--- config.mk ---
export PLATFORM = ihp-sg13g2
export DESIGN_NAME = pc_sequencer
export DESIGN_NICKNAME = d
export VERILOG_FILES = /design/src/rtl/pc_seq_pkg.sv /design/src/rtl/pc_incr_mux.sv /design/src/rtl/pc_sequencer.sv
export SDC_FILE = /design/constraint.sdc
export NUM_CORES = 1
export LEC_CHECK = 0
export BUFFER_PORTS_ARGS = -buffer_cell sg13g2_buf_2
export CAP_MARGIN = 20
export CELL_PAD_IN_SITES_DETAIL_PLACEMENT = 1
export CELL_PAD_IN_SITES_GLOBAL_PLACEMENT = 2
export CORE_AREA = 20 20 290 159
export DETAILED_ROUTE_END_ITERATION = 8
export DIE_AREA = 0 0 310 179
export PLACE_DENSITY_LB_ADDON = 0.05
export SYNTH_ARGS = -nofsm -noshare
export SYNTH_HDL_FRONTEND = slang
export SYNTH_SLANG_ARGS = --single-unit
--- constraint.sdc ---
create_clock -name clk -period 2.89 [get_ports clk]
set_input_delay 0.1445 -clock clk [delete_from_list [all_inputs] [get_ports clk]]
set_output_delay 0.1445 -clock clk [all_outputs]
set_load 0.1 [all_outputs]
--- src/rtl/pc_seq_pkg.sv ---
// pc_seq_pkg: shared state encoding and constants for the fetch/issue sequencer.
package pc_seq_pkg;
   typedef enum logic [1:0] {FETCH, WAIT, ISSUE} state_t;
   localparam int INSTR_W = 32;
   localparam int PC_INC  = 4;
endpackage

--- src/rtl/pc_incr_mux.sv ---
// pc_incr_mux: next-PC select, taken branch target or sequential PC, wrapping modulo 2^WIDTH.
module pc_incr_mux import pc_seq_pkg::*; #(
   parameter int WIDTH = 32
) (
   input  logic [WIDTH-1:0] PC,
   input  logic [WIDTH-1:0] ImmOp,
   input  logic             PCsrc,
   output logic [WIDTH-1:0] next
);
   assign next = PCsrc ? PC + ImmOp : PC + WIDTH'(PC_INC);
endmodule

--- src/rtl/pc_sequencer.sv ---
// pc_sequencer: FETCH/WAIT/ISSUE instruction sequencer with stall hold and branch redirect.
// Optional FETCH_PERF_EN adds fetch_cnt/stall_cnt performance counters.
module pc_sequencer import pc_seq_pkg::*; #(
   parameter int             WIDTH     = 32,
   parameter logic [WIDTH-1:0] RESET_VEC = '0
) (
   input  logic               clk,
   input  logic               rst,
   input  logic [WIDTH-1:0]   ImmOp,
   input  logic               PCsrc,
   input  logic               stall,
   output logic               imem_req,
   output logic [WIDTH-1:0]   imem_addr,
   input  logic               imem_ready,
   input  logic               imem_rvalid,
   input  logic [INSTR_W-1:0] imem_rdata,
   output logic [INSTR_W-1:0] instr,
   output logic               instr_valid,
   output logic [WIDTH-1:0]   PC
`ifdef FETCH_PERF_EN
   ,
   output logic [31:0]        fetch_cnt,
   output logic [31:0]        stall_cnt
`endif
);
   state_t             r_state, w_state_nxt;
   logic [WIDTH-1:0]   r_fetch_pc, r_pc, w_pc_next;
   logic [INSTR_W-1:0] r_instr;
   logic               w_accept, w_capture, w_advance;

   assign w_accept  = r_state == FETCH && imem_ready;
   assign w_capture = r_state == WAIT && imem_rvalid;
   assign w_advance = r_state == ISSUE && !stall;

   pc_incr_mux #(.WIDTH(WIDTH)) u_incr (
      .PC    (r_pc),
      .ImmOp (ImmOp),
      .PCsrc (PCsrc),
      .next  (w_pc_next)
   );

   always_ff @(posedge clk) r_state <= rst ? FETCH : w_state_nxt;

   always_comb begin
      w_state_nxt = r_state;
      unique case (r_state)
         FETCH:   w_state_nxt = imem_ready  ? WAIT  : FETCH;
         WAIT:    w_state_nxt = imem_rvalid ? ISSUE : WAIT;
         ISSUE:   w_state_nxt = stall       ? ISSUE : FETCH;
         default: w_state_nxt = FETCH;
      endcase
   end

   always_ff @(posedge clk) begin
      if (rst) begin
         r_fetch_pc <= RESET_VEC;
         r_pc       <= RESET_VEC;
         r_instr    <= '0;
      end else begin
         if (w_capture) begin
            r_instr <= imem_rdata;
            r_pc    <= r_fetch_pc;
         end
         if (w_advance) r_fetch_pc <= w_pc_next;
      end
   end

   // request is masked while reset is held so nothing is launched before release
   assign imem_req    = r_state == FETCH && !rst;
   assign imem_addr   = r_fetch_pc;
   assign instr       = r_instr;
   assign instr_valid = r_state == ISSUE;
   assign PC          = r_pc;

`ifdef FETCH_PERF_EN
   logic [31:0] r_fetch_cnt, r_stall_cnt;
   always_ff @(posedge clk) begin
      if (rst) begin
         r_fetch_cnt <= '0;
         r_stall_cnt <= '0;
      end else begin
         if (w_accept) r_fetch_cnt <= r_fetch_cnt + 32'd1;
         if (r_state == ISSUE && stall) r_stall_cnt <= r_stall_cnt + 32'd1;
      end
   end
   assign fetch_cnt = r_fetch_cnt;
   assign stall_cnt = r_stall_cnt;
`endif
endmodule

After elaboration in Yosys (flattened, before gate mapping)
Index checks and enable logic that the tools add are counted.
{"block": "totals", "mem_bits_ro": 0, "out_inout_bits": 98, "input_bits": 70, "n_memories": 0, "ff_bits": 98, "mem_bits_rw": 0, "latchBits": 0, "wordCells": 19}
{"block": "op_classes", "addsub": 2, "div": 0, "mul": 0, "bitwise": 0, "muxes": 5, "reduce_logical": 6, "n_shift": 0, "magnitude_cmp": 0, "eq_ne": 2}
{"operator": "$add 32x3->32 const B", "count": 1}
{"operator": "$add 32x32->32", "count": 1}
{"operator": "$mux 32", "count": 1}
{"operator": "$pmux 2 s3", "count": 1}
{"operator": "$mux 2", "count": 2}
{"operator": "$logic_and 1x1->1", "count": 3}
{"operator": "$eq 2x1->1 const B", "count": 1}
{"operator": "$eq 2x2->1 const B", "count": 1}
{"operator": "$logic_not 1->1", "count": 2}
{"operator": "$logic_not 2->1", "count": 1}
{"operator": "$mux 1", "count": 1}

Longest topological paths before layout
Gate-level depths: netlist of the first run.
{"block": "depth", "depth_word": 2, "depth_mapped": 18, "ltp_nobuf": 14}

Cells and area by module
Synthesis of the first run repeated with hierarchy kept, for this count alone.
{"block": "unflattened", "hier_cells": 782, "area_unflattened_um2": 12580.5}
{"mod": "pc_sequencer", "instances": 1, "area_per_inst_um2": 8106.7, "cells_per_inst": 358, "seq_area_each_um2": 4800.9}
{"mod": "pc_incr_mux", "instances": 1, "area_per_inst_um2": 4473.8, "cells_per_inst": 424, "seq_area_each_um2": 0.0}

Least setup slack after synthesis of the first run
OpenSTA, ideal clock, no wires.
{"block": "synth_path", "kind": "register to register", "from": "register r_pc[14], in the netlist PC[14]", "to": "register r_fetch_pc[31], in the netlist imem_addr[31]", "synth_period_minus_slack_ns": 2.727, "setup_ns": 0.126, "path_slack_ns": 0.163, "t_arrival_ns": 2.601, "t_required_ns": 2.764, "path_buffers": 3, "stages_incl_launch_ff": 18, "path_cell_list": "dfrbpq_1 > buf_16 > xnor2_1 > nor2_1 > and3_1 > or4_1 > buf_4 > nor4_2 > nor4_1 > or4_1 > buf_4 > o21ai_1 > and4_1 > nor4_1 > nor4_2 > xnor2_1 > nand2_1 > a21oi_1"}
{"block": "synth_via", "elab_chain_cells": 2, "elab_cells_between_ends": 3, "cone_classes": "add/sub (2); mux (1)"}
{"element": "start: declaration", "line_no": "pc_sequencer.sv:27", "source": "logic [WIDTH-1:0] r_fetch_pc, r_pc, w_pc_next;"}
{"element": "start signal: assignment", "line_no": "pc_sequencer.sv:62", "source": "r_pc <= r_fetch_pc;"}
{"element": "$add 32x3->32 / $add 32x32->32 (equally long branches)", "line_no": "pc_incr_mux.sv:10", "source": "assign next = PCsrc ? PC + ImmOp : PC + WIDTH'(PC_INC);"}
{"element": "$mux 32 (*)", "line_no": "pc_incr_mux.sv:10"}
{"element": "end signal: assignment", "line_no": "pc_sequencer.sv:64", "source": "if (w_advance) r_fetch_pc <= w_pc_next;"}
{"element": "end: declaration", "line_no": "pc_sequencer.sv:27"}
Mark *: on every way between the ends. The rest lies on a longest branch, timed or not.
A chain may end at the register's enable or synchronous reset.

Final worst setup path of the first run
{"block": "layout_path", "from": "register r_pc[11], in the netlist PC[11]", "to": "register r_fetch_pc[31], in the netlist imem_addr[31]"}
The elaborated chain is that of the path after synthesis.

==> summary.md, run 1 <==
| Metric | Value |
|---|---|
| Yosys top cell by area | dfrbpq_1 |
| Antenna violations before repair | 0 |
| Total wire length | 35900 um |
| Number of nets with antenna violations after routing | 0 |
| Area delta synth->final | 27.0% |
| Worst VDD drop | 5.84 mV |
| CTS tree | done |
| Skew-Pair Late Insertion Delay | a little over 0.3 ns |
| Final TNS setup | 0 ns |
| Clock slew at reported path FFs | 0.03 ns |
| Number of distinct library cells after synthesis | 34 |
| # rows | 36 |
| Mean area per synthesized cell | between 10 and 15 um^2 |
| Initial cell density of the core | 33.4% |
| First-pass GRT wire length | 53100 um |
| CP Data Required Time | 3.07 ns |
| Vias in the first global route | 7552 |
| Die area | ~0.055 mm^2 |
| Max-fanout violation count | 1 |
| Total CTS buffers | 17 |
| Drc violations | 0 |
| Ys Warns | 1 |
| Share of post-route cells with drive strength above 1 | 15.7% |
| Synth area leaders | dfrbpq_1 (39%), nand2_1 (12%), a21oi_1 (9.5%), nor2_1 (4.7%), xnor2_1 (4.7%) |
| Commonest cells in the netlist | nand2_1 (204), a21oi_1 (128), dfrbpq_1 (98) |
| Worst min path class | primary input to flip-flop |
| Clock tree buffer depth | 2 |
| Via density | 5.60 |
| Final core utilization | 42.4% |
| GRT overflow | 0 |
| Vias | 6896 |
| Hold EP | r_state[1] |
| Failing checks | fanout limit |
| Min Tclk post-route | between 2 and 3 ns |
| Nets | ~1300 |
| Die Y | 179 um |
| Metal2 Use GR | 18.6% |
| IO Pins | 168 |
| Metal3 routed WL | 17700 um |
| Status | finished, violations left |
| Critical Path AT | 2.91 ns |
| Pwr Total | 3.56 mW |
| R2r worst-path depth | 14 |
| Max-slew violations | 0 |
| Worst-margin pin slew | 0.447 ns |
| Clock Skew | 0.00359 ns |
| Starting DRT DRC Count | 260 |
| Final number of setup-violating endpoints | 0 |
| Global-route usage over all layers | 8.42% |
| HP Start | stall |
| WL per Instance | between 20 and 30 um |
| Worst hold path cell count | 3 |
| Fmax | ~370 MHz |
| Flip-flop and latch count after synthesis | just under 100 |
| FF-to-FF setup slack | 0.17 ns |
| Root buffer cell | buf_8 |
| Post-synth top area share | 39.2% |
| Count leader, synth | nand2_1 |
| Pin count of the biggest net entering global routing | 17 |
| Slew headroom | 82.2% |
| Post-placement worst setup slack | 0.189 ns |
| TritonRoute pass-1 iters | 4 |
| Worst Setup Start Kind | flip-flop |
| Period utilization | 94.3% |
| GP Congestion | 0.503 |
| Core area | roughly 0.037 mm^2 |
| N_diodes | 0 |
| Worst setup EP type | flip-flop |
| Max-Cap Viols | 0 |
| Critical path class | flip-flop to flip-flop |
| Tap Count | 0 |
| Reg2reg end | imem_addr[31] |
| Detailed Place HPWL | 28900 um |
| TritonCTS Sinks | between 90 and 100 |
| Mapped Cells | roughly 920 |
| Grt Metal3 use | 15.4% |
| Setup WS post-layout | about 0.17 ns |
| Metal4 WL post-DR | 153 um |
| H-tree depth | 4 |
| Hold Worst Slack | between 0.03 and 0.04 ns |
| GRT Max-Usage Layer | Metal2 |
| Metal2 wire length | approximately 18000 um |
| Area of the mapped netlist | about 0.012 mm^2 |
| Power Dens Cells | approximately 230 mW/mm^2 |
| Post-synthesis sequential area ratio | 39.2% |
| Critical path peak fanout | 5 |
| Ys flop type | dfrbpq_1 |
| LEAKAGE | between 1000 and 1500 nW |
| Metal4 track demand over resource | 0% |
| Hold Vio Cnt, Final | 0 |
| IO Port Bufs | 167 |
| Chip width | around 310 um |
| Reg-to-Reg Start | PC[11] |
-- routing by layer --
| metal | vias to the layer above | part of all wire [%] |
|---|---|---|
| Metal5 | - | 0 |
| Metal3 | 32 | 49 |
| Metal4 | 0 | 0.43 |
| Metal1 | 3653 | - |
| Metal2 | 3211 | 50 |
-- power by group --
group          internal, mW  switching [mW]
clock                 0.846           0.478
sequential             1.87          0.0105
combinational         0.116           0.242
-- worst max-delay path, cell delays in order, from the launching register on --
cell,delay (ns)
dfrbpq_1,0.22
a22oi_1,0.22
o21ai_1,0.09
and3_1,0.09
or4_1,0.28
nor4_2,0.27
nor4_1,0.12
or4_1,0.31
o21ai_1,0.21
and4_1,0.24
nor4_1,0.08
nor4_2,0.19
xnor2_1,0.13
nand2_1,0.07
a21oi_1,0.08
-- area by class of cell --
class                   instances  area [um^2]
clock buffers                  17          749
repair buffers                276         2600
tie cells                      98          711
multi-input cells             690         6400
clock inverters                14         76.2
fillers                      2728        21200
flip-flops and latches         98         4800
inverters                      39          212
-- placed cells by master, fill, tap and decap left out --
cell type        n
a21o_1           8
a21oi_1        128
a221oi_1         8
a22oi_1         15
and2_1          13
and3_1           6
and4_1           6
buf_1           76
buf_16          16
buf_2          168
buf_8            1
dfrbpq_1        98
dlygate4sd3_1   32
inv_1           53
mux2_1           4
nand2_1        204
nand2b_1         7
nand3_1         29
nand3b_1         5
nand4_1         13
nor2_1          80
nor2_2           2
nor2b_1          4
nor3_1          32
nor3_2           2
nor4_1          10
nor4_2           4
o21ai_1         36
or2_1           10
or3_1            5
or4_1            9
tiehi           98
xnor2_1         40
xor2_1          10
-- kinds of logic (layout without fill, tap and decap cells) --
logic type	count (synthesis)	count (layout)	share of synthesized area, %
other	1	98	0.0593
AO/OA/AOI/OAI	195	195	15.3
buffers and inverters	130	346	8.52
AND/OR/NAND/NOR	441	441	30.4
flip-flops	98	98	39.2
XOR/XNOR	50	50	5.93
multiplexers	4	4	0.593
-- timing repair --
action | in CTS | in global routing
setup buffers | 0 | 7
setup endpoints to repair | 0 | 3
hold buffers | 32 | 0
resized for setup | 0 | 1
endpoints found under the hold margin | 32 | 0
-- per-stage QoR --
step / cell area (um^2) / instances
after global placement: 14100 / 1162
after floorplan: 12900 / 1016
after CTS: 15500 / 1225
after global routing: 15600 / 1232
final: 15600 / 1232
after detailed placement: 14100 / 1162
-- flip-flops by register name (all words and copies together), names as in the netlist --
register   cells
imem_addr     32
instr         32
PC            32
r_state        2
-- how the worst max path moves through the flow --
stage,start,to,slack [ns],cells after the start
final,PC[11],imem_addr[31],0.17,14
after global routing,PC[11],imem_addr[31],-0.03,14
after CTS,PC[11],imem_addr[31],0.20,14
after detailed placement,ImmOp[11],imem_addr[31],0.19,15
after global placement,ImmOp[11],imem_addr[31],0.28,15
after floorplan,PC[14],imem_addr[31],0.16,17
(Power assumes the default switching activity.)
==> run 2: changes to the inputs <==
CORE_AREA = 20 20 286 157   (was 20 20 290 159)
DIE_AREA = 0 0 306 177   (was 0 0 310 179)
SYNTH_HIERARCHICAL = 1   (was default)
==> run 2 against run 1 <==
- the flow still finishes with violations (fanout limit)
- sequential power hardly changed
- synthesized area is 2.8% higher
- clock-buffer cell count stayed put
- synthesized cell count is 15% lower
- combinational power is 7.0% lower
- clock power hardly changed
- final cell count is 13% lower
- global-route usage is 1.6 points lower
- critical path type unchanged
- largest cell class unchanged
==> summary.md, run 2 <==
| Metric | Value |
|---|---|
| Mapped Cells | 782 |
| CTS tree | done |
| Worst hold path cell count | 3 |
| Max-Cap Viols | 0 |
| Ys Warns | 4 |
| Hold EP | r_state[1] |
| Worst setup EP type | flip-flop |
| Detailed Place HPWL | between 20000 and 25000 um |
| Critical path peak fanout | 8 |
| Largest stage delay, worst path | 0.38 ns |
| Total CTS buffers | 17 |
| Commonest cells in the netlist | nor2b_1 (139), dfrbpq_1 (98), mux2_1 (98) |
| GRT overflow | 0 |
| Number of distinct library cells after synthesis | 38 |
| Tap Count | 0 |
| Clock tree buffer depth | 2 |
| Pin count of the biggest net entering global routing | 17 |
| Slowest CP cell | a221oi_1 |
| Worst Setup Start Kind | flip-flop |
| Critical path class | flip-flop to flip-flop |
| Clock Skew | between 0.004 and 0.005 ns |
| Final core utilization | 43.1% |
| R2r worst-path depth | 13 |
| Yosys top cell by area | dfrbpq_1 |
| Min Tclk post-route | 2.43 ns |
| Root buffer cell | buf_8 |
| FF-to-FF setup slack | around 0.46 ns |
| Buf+Inv Stages, Crit Path | 0 |
| N_diodes | 0 |
| RSZ-0062 raised after global routing | false |
| Flip-flop and latch count after synthesis | ~100 |
| Mean area per synthesized cell | 16.1 um^2 |
| Vias | ~5700 |
| LEAKAGE | 1230 nW |
| WL per Instance | 26.2 um |
| Clock slew at reported path FFs | approximately 0.03 ns |
| Slew headroom | 84.2% |
| Die Y | 177 um |
| Die area | about 0.054 mm^2 |
| Worst min path class | primary input to flip-flop |
| IO Port Bufs | between 150 and 200 |
| Number of nets with antenna violations after routing | 0 |
| # rows | 35 |
| Drc violations | 0 |
| Synth area leaders | dfrbpq_1 (38%), mux2_1 (14%), nor2b_1 (10%), xnor2_1 (4.7%), o21ai_1 (3.2%) |
| Critical Path AT | 2.61 ns |
| Reg2reg end | imem_addr[31] |
| IO Pins | 168 |
| Worst-margin pin slew | about 0.4 ns |
| Nets | 1127 |
| Skew-Pair Late Insertion Delay | 0.30 ns |
| Global-route usage over all layers | 6.82% |
| Period utilization | 84.1% |
| Total wire length | 28000 um |
| Post-CTS resize count | 0 |
| Ys flop type | dfrbpq_1 |
| TritonRoute pass-1 iters | 4 |
| Fmax | 411 MHz |
| Hold Vio Cnt, Final | 0 |
| Share of post-route cells with drive strength above 1 | between 10% and 20% |
| Pwr Total | 3.50 mW |
| HP Start | stall |
| # hold bufs at CTS | 0 |
| Power Dens Cells | roughly 230 mW/mm^2 |
| CP Cell Sequence | a22oi_1 > nand3_1 > a22oi_1 > or2_1 > nand4_1 > a221oi_1 > o21ai_1 > o21ai_1 > or4_1 > nand4_1 > xor2_1 > nor2b_1 > mux2_1 |
| Max-fanout violation count | 1 |
| Worst VDD drop | 7.07 mV |
| TritonCTS Sinks | 98 |
| Hold Worst Slack | roughly 0.034 ns |
| Area delta synth->final | 20.4% |
| Commonest non-fill, non-tap cell in the layout | buf_2 |
| Antenna violations before repair | 0 |
| Post-synthesis sequential area ratio | 38.2% |
| Post-synth top area share | a little under two fifths |
| Worst path depth | 13 |
| Final TNS setup | 0 ns |
| Core area | 0.0351 mm^2 |
| Vias in the first global route | between 6000 and 7000 |
| Starting DRT DRC Count | 148 |
| CP Data Required Time | 3.07 ns |
| Chip width | slightly above 300 um |
| First-pass GRT wire length | 43200 um |
| H-tree depth | 4 |
| Status | finished, violations left |
| GP Congestion | 0.529 |
| Final number of setup-violating endpoints | 0 |
| Via density | 5.33 |
| Setup Buffers After CTS | 0 |
| Max-slew violations | 0 |
| Area of the mapped netlist | ~0.013 mm^2 |
| Reg-to-Reg Start | PC[2] |
| Most frequent cells in the layout | buf_2 (169), nor2b_1 (139), dfrbpq_1 (98), tiehi (98), mux2_1 (98) |
| Initial cell density of the core | a little over a third |
| Count leader, synth | nor2b_1 |
| Critical path's top delay family | compound AO/OA/AOI/OAI gates |
| Failing checks | fanout limit |
## run 2: worst min-delay path, cell delays in order
cell     delay [ns]
buf_2          0.07
nand2_1        0.03
a21oi_1        0.05
## run 2: per-layer routing
layer | GRT usage (%) | vias to the layer above | routed length (um)
Metal4 | 0 | 4 | 64
Metal2 | 17.8 | 2487 | 16500
Metal3 | 10.4 | 29 | 11400
Metal5 | 0 | - | 3
Metal1 | - | 3173 | -
## run 2: cells by family (layout without fill, tap and decap cells)
family | count (synthesis) | after routing | share of synthesized area [%]
AO/OA/AOI/OAI | 111 | 111 | 8.95
flip-flops | 98 | 98 | 38.2
buffers and inverters | 90 | 280 | 8.16
AND/OR/NAND/NOR | 325 | 325 | 23.7
other | 1 | 98 | 0.0577
XOR/XNOR | 59 | 59 | 6.81
multiplexers | 98 | 98 | 14.1
## run 2: worst max path at each step
stage | start | end | slack (ns)
3_5_place_dp | PC[2] | imem_addr[31] | 0.42
4_1_cts | PC[2] | imem_addr[31] | 0.39
5_1_grt | PC[2] | imem_addr[31] | 0.17
2_1_floorplan | PC[4] | imem_addr[31] | 0.44
3_3_place_gp | PC[2] | imem_addr[31] | 0.51
6_report | PC[2] | imem_addr[31] | 0.46
## run 2: where the power goes
group | total [mW] | internal, mW | switching, mW
logic | 0.333 | 0.131 | 0.201
registers | 1.87 | 1.86 | 0.00774
clock network | 1.30 | 0.844 | 0.454
## run 2: cell type report
class                      count  area, um^2
clock buffer                  17         749
tie                           98         711
multi-input combinational    593        6750
inverter                      25         136
clock inverter                14        76.2
timing repair buffer         224        1930
fill                        2499       20000
sequential                    98        4800
## run 2: per-stage QoR
stage / cells / worst slack (ns) / cell area (um^2)
2_1_floorplan: 879 / 0.442 / 13300
3_3_place_gp: 1038 / 0.508 / 14300
3_5_place_dp: 1038 / 0.422 / 14300
4_1_cts: 1069 / 0.394 / 15200
5_1_grt: 1069 / 0.168 / 15200
6_report: 1069 / 0.459 / 15200
==> run 3: changes to the inputs <==
clock period = 2.34 ns   (was 2.89 ns; I/O delays follow)
==> run 3 against run 2 <==
- the flow still finishes with violations (fanout limit)
- power is 24% higher
- die area unchanged
- clock skew increased by 0.00099 ns
- largest cell class unchanged
- final cell count rose by 4.5%
- utilization grew 1.2 points
- routed wire length rose by 3.6%
==> summary.md, run 3 (same netlist as run 2, synthesis figures left out) <==
| Metric | Value |
|---|---|
| Status | finished, violations left |
| Failing checks | fanout limit |
| Via density | 5.30 |
| TritonCTS Sinks | 98 |
| Hold Vio Cnt, Final | 0 |
| CTS tree | done |
| Skew-Pair Late Insertion Delay | 0.30 ns |
| Die area | approximately 0.054 mm^2 |
| Root buffer cell | buf_8 |
| Max-slew violations | 0 |
| Drc violations | 0 |
| Commonest non-fill, non-tap cell in the layout | buf_2 |
| Critical path class | flip-flop to flip-flop |
| First-pass GRT wire length | 43900 um |
| Worst min path class | primary input to flip-flop |
| N_diodes | 0 |
| Period utilization | 95.8% |
| Initial cell density of the core | 35.8% |
| Number of nets with antenna violations after routing | 0 |
| GRT overflow | 0 |
| Total wire length | 29000 um |
| Worst VDD drop | 5.83 mV |
| Fin cells | 1117 |
| Global-route usage over all layers | 6.93% |
| Worst Setup Start Kind | flip-flop |
| # rows | 35 |
| Setup WS post-layout | 0.0974 ns |
| RSZ-0062 raised after global routing | true |
| WL per Instance | 26.0 um |
| Metal3 routed WL | 11900 um |
| H-tree depth | 4 |
| Metal2 wire length | 17000 um |
| Min Tclk post-route | 2.24 ns |
| Slew headroom | ~86% |
| Clock slew at reported path FFs | around 0.030 ns |
| Die Y | 177 um |
| Critical path peak fanout | 5 |
| Tap Count | 0 |
| Critical Path AT | 2.43 ns |
| Power Dens Cells | between 200 and 300 mW/mm^2 |
| Final TNS setup | 0 ns |
| Share of post-route cells with drive strength above 1 | between 10% and 20% |
| TritonRoute pass-1 iters | 4 |
| Final number of setup-violating endpoints | 0 |
| Clock tree buffer depth | 2 |
| IO Port Bufs | 167 |
| Detailed Place HPWL | approximately 23000 um |
| Max-Cap Viols | 0 |
| Area delta synth->final | 23.7% |
| Vias in the first global route | roughly 6400 |
| LEAKAGE | 1200 nW |
| Chip width | 306 um |
| Most frequent cells in the layout | buf_2 (178), nor2b_1 (137), tiehi (98), mux2_1 (98), buf_1 (93) |
| CP Data Required Time | 2.53 ns |
| Antenna violations before repair | 0 |
| Metal4 WL post-DR | 152 um |
| Vias | 5923 |
| GP Congestion | about 0.53 |
| Clock Skew | 0.00572 ns |
| Fmax | 446 MHz |
| Max-fanout violation count | 1 |
| # hold bufs at CTS | 0 |
| Pin count of the biggest net entering global routing | 17 |
| Worst-margin pin slew | 0.363 ns |
| Nets | 1175 |
| Post-placement worst setup slack | roughly 0.036 ns |
| Worst setup EP type | flip-flop |
| IO Pins | 168 |
| Core area | 0.0351 mm^2 |
| Placed cells | 1052 |
| Starting DRT DRC Count | 195 |
| Total CTS buffers | 17 |
| Top Metal Used | Metal4 |
-- run 3: cell types whose count changed in the layout (fill, tap and decap cells not counted), sizes merged --
cell  before  now
buf      241  289
-- run 3: final timing paths --
kind                                  from      endpoint  slack, ns  depth (start not counted)
worst min register to register  r_state[1]    r_state[0]       0.29                          1
worst max-delay path                 PC[4]  imem_addr[7]        0.1                         22
worst max register to register       PC[4]  imem_addr[7]        0.1                         22
worst min-delay path                 stall    r_state[1]       0.02                          3
-- run 3: timing repair --
action | 4_1_cts | 5_1_grt
gates resized for setup | 0 | 10
endpoints found under the setup margin | 0 | 9
setup buffers | 0 | 34
-- run 3: report_power, final --
group	switching [mW]	internal [mW]	total, mW
clock network	0.570	1.04	1.61
registers	0.00944	2.30	2.31
logic	0.250	0.164	0.414
-- run 3: stage by stage --
stage	hold WS, ns	total power, mW	utilization [%]	cell area [um^2]
final	0.0233	4.34	44.3	15600
after CTS	0.00583	4.39	43.5	15300
after global routing	0.0117	4.49	44.3	15600
after detailed placement	0.281	2.75	41.1	14400
after floorplan	0.227	2.64	-	13300
after global placement	0.275	2.74	41.1	14400
-- run 3: layer usage --
| layer | track usage [%] | up-vias |
|---|---|---|
| Metal5 | 0 | - |
| Metal4 | 0 | 0 |
| Metal3 | 10.8 | 36 |
| Metal2 | 17.7 | 2626 |
| Metal1 | - | 3261 |
-- run 3: worst max-delay path: stages, from the launching register on --
cell,delay [ns]
dfrbpq_2,0.20
xnor2_1,0.11
nor4_2,0.17
a22oi_1,0.14
buf_1,0.09
buf_1,0.06
buf_1,0.06
buf_1,0.06
buf_1,0.07
buf_1,0.06
buf_1,0.07
buf_1,0.07
buf_1,0.07
buf_1,0.06
buf_1,0.06
buf_1,0.07
a21oi_1,0.10
a21oi_1,0.06
xnor2_1,0.11
a22oi_1,0.10
xnor2_1,0.11
nor2b_1,0.12
mux2_1,0.10
-- run 3: final cells by class --
class | instances | area [um^2]
Sequential cell | 98 | 4810
Multi-Input combinational cell | 593 | 6770
Inverter | 25 | 136
Fill cell | 2540 | 19600
Clock inverter | 14 | 76.2
Timing Repair Buffer | 272 | 2300
Clock buffer | 17 | 749
Tie cell | 98 | 711
